**src/rtl/popcount_window_stats.sv**
```systemverilog
// Windowed sum/min/max/count statistics over the valid popcount result stream.
// A window closes on reaching WINDOW samples or on flush; each close produces one registered result pulse.
module popcount_window_stats #(
  parameter int unsigned WIDTH  = 16,
  parameter int unsigned WINDOW = 8,
  localparam int unsigned CNT_W = $clog2(WIDTH) + 1,
  localparam int unsigned SUM_W = $clog2(WIDTH * WINDOW + 1),
  localparam int unsigned SMP_W = $clog2(WINDOW + 1)
) (
  input  logic             clk_i,
  input  logic             arst_i,
  input  logic [CNT_W-1:0] data_i,
  input  logic             data_val_i,
  input  logic             flush_i,
  output logic [SUM_W-1:0] sum_o,
  output logic [CNT_W-1:0] min_o,
  output logic [CNT_W-1:0] max_o,
  output logic [SMP_W-1:0] samples_o,
  output logic             stats_val_o
);

  typedef enum logic {EMPTY, ACCUM} state_t;

  state_t           state;
  logic [SUM_W-1:0] acc_sum;
  logic [CNT_W-1:0] acc_min;
  logic [CNT_W-1:0] acc_max;
  logic [SMP_W-1:0] acc_cnt;

  logic [CNT_W-1:0] d;
  logic [SUM_W-1:0] new_sum;
  logic [CNT_W-1:0] new_min;
  logic [CNT_W-1:0] new_max;
  logic [SMP_W-1:0] new_cnt;
  logic             close;

  // Window values including this cycle's sample; both close and accumulate paths use them.
  always_comb begin
    d       = (data_i > CNT_W'(WIDTH)) ? CNT_W'(WIDTH) : data_i;
    new_sum = acc_sum;
    new_min = acc_min;
    new_max = acc_max;
    new_cnt = acc_cnt;
    if (data_val_i) begin
      if (state == EMPTY) begin
        new_sum = SUM_W'(d);
        new_min = d;
        new_max = d;
        new_cnt = SMP_W'(1);
      end else begin
        new_sum = acc_sum + SUM_W'(d);
        new_min = (d < acc_min) ? d : acc_min;
        new_max = (d > acc_max) ? d : acc_max;
        new_cnt = acc_cnt + SMP_W'(1);
      end
    end
    close = (data_val_i && (new_cnt == SMP_W'(WINDOW))) ||
            (flush_i && ((state == ACCUM) || data_val_i));
  end

  always_ff @(posedge clk_i or posedge arst_i) begin
    if (arst_i) begin
      state       <= EMPTY;
      acc_sum     <= '0;
      acc_min     <= '0;
      acc_max     <= '0;
      acc_cnt     <= '0;
      sum_o       <= '0;
      min_o       <= '0;
      max_o       <= '0;
      samples_o   <= '0;
      stats_val_o <= 1'b0;
    end else begin
      stats_val_o <= close;
      if (close) begin
        sum_o     <= new_sum;
        min_o     <= new_min;
        max_o     <= new_max;
        samples_o <= new_cnt;
        acc_sum   <= '0;
        acc_min   <= '0;
        acc_max   <= '0;
        acc_cnt   <= '0;
        state     <= EMPTY;
      end else if (data_val_i) begin
        acc_sum <= new_sum;
        acc_min <= new_min;
        acc_max <= new_max;
        acc_cnt <= new_cnt;
        state   <= ACCUM;
      end
    end
  end

endmodule

```
**config.mk**
```make
export PLATFORM = ihp-sg13g2
export DESIGN_NAME = popcount_window_stats
export DESIGN_NICKNAME = d
export VERILOG_FILES = /design/src/rtl/popcount_window_stats.sv
export SDC_FILE = /design/constraint.sdc
export NUM_CORES = 1
export LEC_CHECK = 0
export BUFFER_PORTS_ARGS = -buffer_cell sg13g2_buf_2
export CAP_MARGIN = 20
export CORE_UTILIZATION = 59
export CTS_BUF_LIST = sg13g2_buf_16
export DETAILED_ROUTE_END_ITERATION = 10
export PLACE_DENSITY = 0.81
export SYNTH_ARGS = -nofsm -noshare
export SYNTH_HDL_FRONTEND = slang
export SYNTH_SLANG_ARGS = --single-unit
```
**constraint.sdc**
```tcl
create_clock -name clk_i -period 1.4 [get_ports clk_i]
set_input_delay 0.28 -clock clk_i [delete_from_list [all_inputs] [get_ports clk_i]]
set_output_delay 0.28 -clock clk_i [all_outputs]
set_load 0.05 [all_outputs]
```
# Yosys cells after proc, flatten, opt, wreduce, memory -nomap -nowiden

Index checks and enable logic that the tools add are counted.

Flip-flop bits (word level): 46
Bits of input ports: 9
Output and inout port bits: 23
Word-level logic and storage cells: 42

$add $sub $neg: 2
Order comparisons: 3
Equality and inequality tests: 1
Multiplexer cells: 21
Reductions and logical operators: 5

Operators by type and width:

| kind                                                 | number |
|---|---|
| 2-to-1 mux 5 bit                                     | 11 |
| 2-to-1 mux 8 bit                                     | 4 |
| 2-to-1 mux 4 bit                                     | 4 |
| adder 8 x 5 -> 8 bit                                 | 1 |
| greater-than comparator 5 bit                        | 1 |
| greater-than comparator 5 bit, second input constant | 1 |
| less-than comparator 5 bit                           | 1 |
| adder 4 x 1 -> 4 bit, second input constant          | 1 |
| equality test 4 bit, second input constant           | 1 |
| logical AND 1 bit                                    | 2 |
| logical OR 1 bit                                     | 2 |
| 2-to-1 mux 1 bit                                     | 2 |
| nonzero test 2 bit                                   | 1 |

# Longest topological paths before layout

Gate-level depths: netlist of the first run.

Word-level depth: 8
Mapped depth: 8
Gate-level depth less buffers: 7

# Worst setup path after synthesis of the first run

No wires, ideal clock.

Path type: in2reg
Start: input port data_i[4]
End: register min_o[3]
Setup time: 0.123 ns
Data arrival time: 1.122 ns
Data required time: 1.277 ns
Path slack: 0.155 ns
Stages on the path: 8
Buffers on the path: 1
Path through: buf_8 o21ai_1 nand3_1 nor4_2 a21oi_1 o21ai_1 a221oi_1 mux2_1

Longest elaborated chain between the ends: 6

Ends and longest elaborated chain:

| item                          | line | source |
|---|---|---|
| start, declared               | 12   | `input logic [CNT_W-1:0] data_i,` |
| greater-than comparator 5 bit | 39   | `d = (data_i > CNT_W'(WIDTH)) ? CNT_W'(WIDTH) : data_i;` |
| 2-to-1 mux 5 bit *            | 39   |  |
| less-than comparator 5 bit    | 52   | `new_min = (d < acc_min) ? d : acc_min;` |
| 2-to-1 mux 5 bit              | 52   |  |
| 2-to-1 mux 5 bit *            | 45   | `if (state == EMPTY) begin` |
| 2-to-1 mux 5 bit *            | 44   | `if (data_val_i) begin` |
| end signal, assigned          | 77   | `min_o <= new_min;` |
| end, declared                 | 16   | `output logic [CNT_W-1:0] min_o,` |

Every way passes the cells marked *; elsewhere a longest branch is shown, timed or not.
A chain may end at the register's enable or synchronous reset.

# Final worst setup path of the first run

Start: register acc_min[1]
End: register acc_min[0]

Longest elaborated chain between the ends: 6

Ends and longest elaborated chain:

| item                       | line | source |
|---|---|---|
| start, declared            | 26   | `logic [CNT_W-1:0] acc_min;` |
| start signal, assigned     | 87   | `acc_min <= new_min;` |
| less-than comparator 5 bit | 52   |  |
| 2-to-1 mux 5 bit           | 52   |  |
| 2-to-1 mux 5 bit           | 45   |  |
| 2-to-1 mux 5 bit           | 44   |  |
| 2-to-1 mux 5 bit           | 85   | `end else if (data_val_i) begin` |
| 2-to-1 mux 5 bit           | 75   | `if (close) begin` |

Every way passes these cells. The select of a mux whose other input is x is not followed.

==> results of run 1 <==
-- sequential cells by signal, summed over array words and instances (netlist names), 4 cells and up --
| name | count |
|---|---|
| acc_sum | 8 |
| sum_o | 8 |
| acc_min | 5 |
| max_o | 5 |
| samples_o | 4 |
| acc_max | 5 |
| acc_cnt | 4 |
| min_o | 5 |
-- cells by family after synthesis --
logic type / count (synthesis) / synth area share (%)
and+or+nand+nor: 148 / 25.00
AOI/OAI and AO/OA: 114 / 22.70
DFF: 46 / 43.13
buffers and inverters: 39 / 6.181
xor gates and xnor gates: 7 / 1.945
muxes: 3 / 1.042
-- power breakdown --
group          total, W  internal (W)  switching (W)
Clock           0.00134      0.000937       0.000404
Sequential      0.00201       0.00195      0.0000626
Combinational  0.000687      0.000237       0.000451
Total           0.00404       0.00312       0.000917
-- worst reg2reg max path: cells and delay by family (launching register included) --
kind | cells | stage delay (ns)
AOI/OAI and AO/OA | 4 | 0.54
buffers and inverters | 2 | 0.17
DFF | 1 | 0.20
and+or+nand+nor | 3 | 0.33
-- metrics by stage --
stage,utilization [%],setup WS (ns)
after global routing,73.97,-0.04571
after global placement,67.84,-0.01965
after floorplan,-,0.1088
final,73.97,0.03287
after detailed placement,67.84,-0.06970
after CTS,72.78,0.01985
-- layout make-up --
cell class | count | area [um^2] | area share (%)
inverters | 22 | 125.2 | 1.993
flip-flops and latches | 46 | 2257 | 35.93
repair buffers | 94 | 807.4 | 12.85
multi-input cells | 272 | 2673 | 42.55
clock buffers | 9 | 408.2 | 6.499
clock inverters | 2 | 10.89 | 0.1733
-- cells in the mapped netlist, types with 6 or more instances --
cell       n
buf_1      8
or2_1      6
nand2b_1  10
a22oi_1    9
a21oi_1   17
a221oi_1  10
o21ai_1   57
nand2_1   52
a21o_1    18
nor2_1    22
nor3_1    11
inv_1     20
dfrbpq_1  46
nor2b_1    6
nand3_1   17
-- metal layers --
layer | global-route usage [%] | vias to the layer above
Metal1 | - | 1464
Metal3 | 14.60 | 163
Metal2 | 23.93 | 1347
Metal4 | 0 | 0
Metal5 | 0 | -
-- what timing repair did --
action	4_1_cts	5_1_grt
endpoints found under the setup margin	0	7
resized for setup	0	6
setup buffers	0	9
hold endpoints to repair	0	0
-- worst paths after layout --
check	from	endpoint	slack, ns
min	max_o[4]	max_o[4]	0.28
min in group asynchronous	arst_i	acc_sum[1]	0.49
max reg2reg	acc_min[1]	acc_min[0]	0.03
min reg2reg	max_o[4]	max_o[4]	0.28
max in group asynchronous	arst_i	max_o[2]	0.58
max	acc_min[1]	acc_min[0]	0.03
-- placed cells by master (no fill, tap or decap), types with 4 or more instances in the layout --
| cell | instances |
|---|---|
| nand3_1 | 17 |
| a22oi_1 | 9 |
| buf_4 | 4 |
| nor2_1 | 22 |
| nor2b_1 | 6 |
| a221oi_1 | 10 |
| dfrbpq_1 | 44 |
| nor4_2 | 5 |
| xnor2_1 | 4 |
| nor3_1 | 10 |
| or2_1 | 6 |
| buf_16 | 9 |
| inv_1 | 21 |
| buf_1 | 53 |
| nand2_1 | 52 |
| nand2b_1 | 10 |
| a21oi_2 | 4 |
| buf_2 | 35 |
| a21oi_1 | 16 |
| a21o_1 | 18 |
| and2_1 | 4 |
| o21ai_1 | 57 |
==> reports/results.tsv, run 1 <==
stage	metric	value	unit
sta	period_needed	1.367	ns
sta	rsz0062_at_grt	yes	
clocking	post_cts_hold_buffer_count	0	
sta	slew_headroom	90.25	%
placement	postPlaceCellArea	5761	um^2
setup_path	cp_top_family	compound AO/OA/AOI/OAI gates	
status	status	completed	
global_routing	grt_max_degree	9	
setup_path	path_common_cell	o21ai_1	
setup_path	path_class	reg2reg	
clocking	cts_buffer_depth	2	
floorplanning	start_util	61.54	%
logic_synthesis	postSynthCellCount	357	
sta	maxSlewViolCount	0	
sta	timing.fmax	731.5	MHz
logic_synthesis	seq_area_frac_synth	43.13	%
clocking	htree_levels	3	
clocking	cts_tree	built	
routing	viasPerCell	6.683	
logic_synthesis	syn_nets	366	
routing	drt_wl_total	11280	um
setup_path	worstPathArrival	1.40	ns
setup_path	cpPeakStageDelay	0.20	ns
placement	io_buffers	31	
logic_synthesis	yosys.area.top_type	dfrbpq_1	
power	power_density	643.3	nW/um^2
logic_synthesis	synth_area_leaders	dfrbpq_1 43%, o21ai_1 9.9%, nand2_1 7.2%, a21o_1 4.4%, nor2_1 3.1%	
global_routing	grt_overflow	0	
clocking	clkTransAtPathRegs	0.02	ns
routing	metal2_length	5483	um
setup_path	end_kind	flop	
sta	fanout_violations	0	
routing	post_drt_wl_per_cell	25.35	um
routing	wl_metal3	5005	um
setup_path	path_depth	9	
logic_synthesis	synth_warnings	1	
sta	skew	0.001275	ns
logic_synthesis	yosys.area.top_type_share	43.13	%
routing	metal4RoutedLength	793	um
setup_path	crit_slowest_cell	dfrbpq_2	
floorplanning	taps	0	
setup_path	path_cells	o21ai_1, nand3_1, buf_4, buf_1, nor3_2, nor4_2, o21ai_1, a21oi_2, o21ai_1	
sta	hold_violations	0	
floorplanning	die_w	129.1	um
global_routing	grt_pass1_vias	2780	
logic_synthesis	syn_avg_cell_area	14.64	um^2
floorplanning	core_area	8491	um^2
clocking	cts_sinks	46	
sta	holdWs	0.2801	ns
clocking	cts_buffers	9	
logic_synthesis	yosysUniqueCellTypes	35	
routing	first_pass_iters	5	
cells_and_area	fin_cells	445	
power	p_leak	177.3	nW
sta	tns	0	ns
cells_and_area	area_delta_synth_final	20.21	%
sta	fin_crit_sh	97.65	%
clocking	worstSkewPairLatency	0.16	ns
logic_synthesis	synth-seq-cells	46	
floorplanning	io-pin-count	32	
setup_path	reg2regPathDepth	9	
clocking	clockRootBuffer	buf_16	
sta	setup_viol	0	
global_routing	grt_antenna_before_repair	0	
global_routing	grt_pass1_wl	17330	um
worst_hold_path	hp-class	reg2reg	
logic_synthesis	synth_flop_cell	dfrbpq_1	
routing	vias	2974	
routing	ant_nets	0	
cells_and_area	fin_area	6281	um^2
placement	gp_congestion	0.4824	
flow_run	cap_violations	0	
cells_and_area	fin_nets	454	
floorplanning	die_area	16670	um^2
logic_synthesis	syn_area	5225	um^2
cells_and_area	drive_gt1_share	16.18	%
setup_path	cp_max_fo	4	
setup_path	cp.required	1.43	ns
routing	highest_layer	Metal4	
routing	drt_iter0_drc	232	
floorplanning	die_h	129.1	um
sta	tightest_slew	0.2445	ns
global_routing	grt.total_usage	9.358	%
routing	drc	0	
cells_and_area	n_fill_cell	393	
power	irDropWorstVdd	6037	uV
placement	dpl.cell_count	425	
floorplanning	rows	24	
placement	place_hpwl	8479	um
setup_path	critPathLaunchType	flop	
power	p_total	0.004041	W
worst_hold_path	hold_depth	2	
cells_and_area	antenna_cells	0	
setup_path	crit_buf_inv	2	
Note: power is estimated with default switching activity, not from simulation.
==> inputs of run 2 (changes only) <==
- PLACE_DENSITY: 0.81 -> not set
- PLACE_DENSITY_LB_ADDON: not set -> 0.1
==> reports/results.tsv, run 2 (synthesis results as in run 1) <==
stage	metric	value	unit	change
status	status	completed		unchanged
global_routing	grt_pass1_vias	2807		was 2,780
global_routing	grt.total_usage	9.583	%	was 9.358%
sta	fin_crit_sh	97.89	%	was 97.65%
routing	drt_wl_total	11230	um	was 11,280 um
sta	fanout_violations	0		unchanged
routing	drt_iter0_drc	238		was 232
power	netSwitchingFraction	22.40	%	was 22.70%
setup_path	path_class	in2reg		was reg2reg
cells_and_area	fin_area	6300	um^2	was 6281 um^2
floorplanning	rows	24		unchanged
sta	maxSlewViolCount	0		unchanged
setup_path	cp.required	1.43	ns	about the same
floorplanning	core_area	8491	um^2	unchanged
setup_path	critPathLaunchType	primary input		was flop
clocking	clockRootBuffer	buf_16		unchanged
routing	drc	0		unchanged
cells_and_area	area_delta_synth_final	20.56	%	was 20.21%
routing	viasPerCell	6.470		was 6.683
placement	post-place-ws	-0.05477	ns	was -0.06970 ns
worst_hold_path	hp-class	reg2reg		unchanged
sta	period_needed	1.370	ns	was 1.367 ns
power	seq_power_share	49.9	%	was 49.8%
floorplanning	die_h	129.1	um	unchanged
routing	post_drt_wl_per_cell	25.00	um	was 25.35 um
power	power_density	638.8	nW/um^2	was 643.3 nW/um^2
clocking	cts_buffer_depth	2		unchanged
floorplanning	die_area	16670	um^2	unchanged
routing	ant_nets	0		unchanged
sta	timing.fmax	729.7	MHz	was 731.5 MHz
floorplanning	taps	0		unchanged
clocking	worstSkewPairLatency	0.16	ns	about the same
power	comb_power_share	16.8	%	was 17.0%
setup_path	cp_max_fo	6		was 4
power	p_leak	174.7	nW	was 177.3 nW
global_routing	grt_pass1_wl	17500	um	was 17,330 um
global_routing	grt_overflow	0		unchanged
placement	gp_congestion	0.4983		was 0.4824
clocking	cts_tree	built		unchanged
clocking	post_cts_hold_buffer_count	0		unchanged
floorplanning	io-pin-count	32		unchanged
setup_path	reg2regPathDepth	7		was 9
placement	io_buffers	31		unchanged
placement	postPlaceCellArea	5821	um^2	was 5761 um^2
cells_and_area	drive_gt1_share	16.48	%	was 16.18%
sta	holdWs	0.2802	ns	was 0.2801 ns
power	p_int	0.003123	W	about the same
setup_path	worstPathArrival	1.40	ns	about the same
floorplanning	start_util	61.54	%	unchanged
global_routing	grt_max_degree	9		unchanged
sta	skew	0.002962	ns	was 0.001275 ns
power	p_switching	0.0009012	W	was 0.0009172 W
setup_path	end_kind	flop		unchanged
sta	hold_violations	0		unchanged
cells_and_area	top_regs	acc_sum (8), sum_o (8)		unchanged
cells_and_area	final_cell_mix	57 x o21ai_1, 55 x buf_1, 52 x nand2_1		was 57 x o21ai_1, 53 x buf_1, 52 x nand2_1
clocking	clkTransAtPathRegs	0.02	ns	about the same
floorplanning	die_w	129.1	um	unchanged
placement	place_hpwl	8727	um	was 8479 um
sta	slew_headroom	90.24	%	was 90.25%
sta	finalWorstSetupSlack	0.02957	ns	was 0.03287 ns
cells_and_area	final_common_cell	o21ai_1		unchanged
power	irDropWorstVdd	7811	uV	was 6037 uV
flow_run	cap_violations	0		unchanged
routing	vias	2905		was 2,974
power	p_clk_share	33.3	%	was 33.2%
cells_and_area	fin_nets	458		was 454
clocking	cts_sinks	46		unchanged
worst_hold_path	hold_depth	2		unchanged
global_routing	grt_antenna_before_repair	0		unchanged
routing	first_pass_iters	4		was 5
cells_and_area	utilization	74.19	%	was 73.97%
cells_and_area	antenna_cells	0		unchanged
clocking	htree_levels	3		unchanged
sta	setup_viol	0		unchanged
sta	tightest_slew	0.2448	ns	was 0.2445 ns
clocking	cts_buffers	9		unchanged
-- run 2: power groups by stage --
stage	Clock (W)	Sequential, W	Combinational [W]
floorplan	0	0.00214	0.000330
global placement	0	0.00202	0.000648
detailed placement	0	0.00202	0.000661
CTS	0.00136	0.00201	0.000666
global route	0.00140	0.00202	0.000734
finish	0.00134	0.00201	0.000676
-- run 2: path summary, 6_finish.rpt --
path	startpoint	slack, ns	end
worst max-delay path	data_i[0]	0.03	acc_min[3]
worst min-delay path	sum_o[1]	0.28	sum_o[1]
worst max register to register	acc_cnt[1]	0.08	sum_o[0]
worst min register to register	sum_o[1]	0.28	sum_o[1]
max in group asynchronous	arst_i	0.59	min_o[1]
min in group asynchronous	arst_i	0.38	acc_sum[4]
-- run 2: what timing repair did --
action,in CTS,in global routing
gates resized for setup,0,8
hold endpoints to repair,0,0
setup buffers,0,4
endpoints found under the setup margin,0,31
-- run 2: stage by stage --
stage	power (W)	TNS, ns	cells
detailed placement	0.002680	-0.2690	434
finish	0.004024	0	449
global route	0.004153	-0.01674	449
global placement	0.002666	0	434
floorplan	0.002474	0	357
CTS	0.004027	0	445
-- run 2: layout make-up --
class | count | area [um^2]
multi-input cells | 272 | 2667
flip-flops and latches | 46 | 2257
fillers | 405 | 2192
repair buffers | 98 | 829.2
clock buffers | 9 | 408.2
inverters | 22 | 127.0
clock inverters | 2 | 10.89
-- run 2: worst max-delay path: stages --
cell and delay (ns):
buf_2 0.09, nand2b_2 0.13, o21ai_1 0.20, a221oi_1 0.12
nor4_2 0.21, o21ai_1 0.14, buf_1 0.09, or2_1 0.11
o21ai_1 0.04
-- run 2: metal layers --
metal / vias up / GRT usage (%) / routed length, um
Metal1: 1473 / - / -
Metal2: 1305 / 24.04 / 5554
Metal3: 127 / 15.08 / 4966
Metal4: 0 / 0.2873 / 707
Metal5: - / 0 / 0
==> inputs of run 3 (changes only) <==
==> constraint.sdc (replaced) <==
create_clock -name clk_i -period 1.4 [get_ports clk_i]
set_input_delay 0.21 -clock clk_i [delete_from_list [all_inputs] [get_ports clk_i]]
set_output_delay 0.21 -clock clk_i [all_outputs]
set_load 0.05 [all_outputs]
==> reports/results.tsv, run 3 (synthesis results as in run 1) <==
stage	metric	value	unit	change
global_routing	grt_pass1_wl	17680	um	was 17,500 um
sta	period_needed	1.426	ns	was 1.370 ns
cells_and_area	antenna_cells	0		unchanged
routing	wl_metal3	4986	um	was 4966 um
worst_hold_path	hp-class	reg2reg		unchanged
global_routing	grt_antenna_before_repair	0		unchanged
status	violations	setup timing		
placement	gp_congestion	0.4999		was 0.4983
cells_and_area	top_regs	acc_sum (8), sum_o (8)		unchanged
setup_path	worstPathArrival	1.46	ns	was 1.40 ns
power	p_total	0.004032	W	was 0.004024 W
flow_run	cap_violations	0		unchanged
floorplanning	die_area	16670	um^2	unchanged
routing	drt_wl_total	11270	um	was 11,230 um
power	power_density	643.9	nW/um^2	was 638.8 nW/um^2
global_routing	grt.total_usage	9.702	%	was 9.583%
setup_path	cp.required	1.43	ns	about the same
power	irDropWorstVdd	7645	uV	was 7811 uV
sta	maxSlewViolCount	0		unchanged
clocking	htree_levels	3		unchanged
cells_and_area	drive_gt1_share	15.99	%	was 16.48%
clocking	cts_buffer_depth	2		unchanged
floorplanning	die_w	129.1	um	unchanged
floorplanning	die_h	129.1	um	unchanged
setup_path	crit_slowest_cell	or4_1		was nor4_2
global_routing	grt_overflow	0		unchanged
setup_path	cp_top_family	compound AO/OA/AOI/OAI gates		unchanged
routing	drc	0		unchanged
routing	highest_layer	Metal4		unchanged
clocking	clkTransAtPathRegs	0.02	ns	about the same
cells_and_area	final_cell_mix	57 x o21ai_1, 52 x nand2_1, 52 x buf_1		was 57 x o21ai_1, 55 x buf_1, 52 x nand2_1
floorplanning	rows	24		unchanged
clocking	post_cts_hold_buffer_count	0		unchanged
sta	setup_viol	4		was 0
setup_path	crit_buf_inv	1		was 2
routing	metal4RoutedLength	590	um	was 707 um
floorplanning	io-pin-count	32		unchanged
global_routing	grt_max_degree	9		unchanged
global_routing	grt_pass1_vias	2793		was 2,807
clocking	worstSkewPairLatency	0.17	ns	was 0.16 ns
floorplanning	start_util	61.54	%	unchanged
cells_and_area	utilization	73.74	%	was 74.19%
cells_and_area	fin_cells	444		was 449
routing	post_drt_wl_per_cell	25.38	um	was 25.00 um
placement	dpl.cell_count	426		was 434
setup_path	path_class	reg2reg		was in2reg
routing	drt_iter0_drc	275		was 238
cells_and_area	n_fill_cell	400		was 405
routing	viasPerCell	6.408		was 6.470
setup_path	cpPeakStageDelay	0.24	ns	was 0.21 ns
routing	vias	2845		was 2,905
clocking	cts_buffers	9		unchanged
power	p_leak	180.3	nW	was 174.7 nW
cells_and_area	area_delta_synth_final	19.83	%	was 20.56%
clocking	clockRootBuffer	buf_16		unchanged
sta	hold_violations	0		unchanged
placement	io_buffers	31		unchanged
sta	rsz0062_at_grt	yes		
clocking	cts_sinks	46		unchanged
clocking	cts_tree	built		unchanged
sta	fanout_violations	0		unchanged
sta	skew	0.007624	ns	was 0.002962 ns
floorplanning	taps	0		unchanged
sta	fin_crit_sh	101.9	%	was 97.89%
sta	finalWorstSetupSlack	-0.02650	ns	was 0.02957 ns
placement	post-place-ws	-0.008140	ns	was -0.05477 ns
setup_path	path_cells	buf_2, nand2b_2, o21ai_1, a221oi_1, or4_1, a22oi_1, nand3_1, o21ai_1		was buf_2, nand2b_2, o21ai_1, a221oi_1, nor4_2, o21ai_1, buf_1, or2_1, o21ai_1
routing	ant_nets	0		unchanged
setup_path	path_common_cell	o21ai_1		unchanged
sta	tightest_slew	0.2377	ns	was 0.2448 ns
setup_path	end_kind	flop		unchanged
sta	slew_headroom	90.52	%	was 90.24%
sta	timing.fmax	701.0	MHz	was 729.7 MHz
routing	metal2_length	5693	um	was 5554 um
routing	first_pass_iters	4		unchanged
cells_and_area	fin_nets	453		was 458
setup_path	cp_max_fo	4		was 6
cells_and_area	final_common_cell	o21ai_1		unchanged
floorplanning	core_area	8491	um^2	unchanged
status	status	finished, violations left		was completed
placement	place_hpwl	8585	um	was 8727 um
setup_path	critPathLaunchType	flop		was primary input
run 3: cell count changes in the layout (fill, tap and decap cells not counted):
cell,before,now
inv_1,20,22
buf_1,55,52
inv_2,4,2
a21oi_1,17,16
buf_2,39,37
a21oi_2,3,4
run 3: worst paths after layout:
kind | from | endpoint | slack [ns] | cells after the start
setup / recovery | acc_min[0] | acc_min[2] | -0.03 | 8
hold / removal | sum_o[7] | sum_o[7] | 0.28 | 2
setup reg to reg | acc_min[0] | acc_min[2] | -0.03 | 8
hold reg to reg | sum_o[7] | sum_o[7] | 0.28 | 2
max in group asynchronous | arst_i | state | 0.69 | 4
min in group asynchronous | arst_i | acc_sum[2] | 0.42 | 2
run 3: worst reg2reg max path, stage delays in order, from the launching register on:
cell and delay [ns]:
dfrbpq_2 0.20, buf_2 0.10, nand2b_2 0.08, o21ai_1 0.20, a221oi_1 0.12, or4_1 0.24
a22oi_1 0.18, nand3_1 0.12, o21ai_1 0.06
run 3: power by group:
group | internal, W | switching (W)
Sequential | 0.00195 | 0.0000614
Combinational | 0.000233 | 0.000444
Clock | 0.000937 | 0.000407
run 3: timing repair:
item | in CTS | in global routing
setup endpoints to repair | 0 | 8
resized for setup | 0 | 5
setup buffers | 0 | 7
run 3: layout make-up:
cell class	instances	area [um^2]	area share, %
clock buffers	9	408.2	6.520
clock inverters	2	10.89	0.1739
inverters	22	123.4	1.970
multi-input cells	272	2673	42.68
flip-flops and latches	46	2257	36.05
repair buffers	93	789.3	12.61
run 3: stage by stage:
step / hold slack (ns) / area, um^2 / TNS (ns)
global route: 0.2960 / 6261 / -0.5956
global placement: 0.2752 / 5763 / 0
finish: 0.2776 / 6261 / -0.05616
CTS: 0.2817 / 6182 / 0
detailed placement: 0.2757 / 5763 / -0.01216
floorplan: 0.2703 / 5225 / 0
run 3: layer usage:
layer   global-route usage [%]  vias up
Metal5                       0        -
Metal4                  0.1149        0
Metal3                   15.26      112
Metal2                   24.53     1274
Metal1                       -     1459
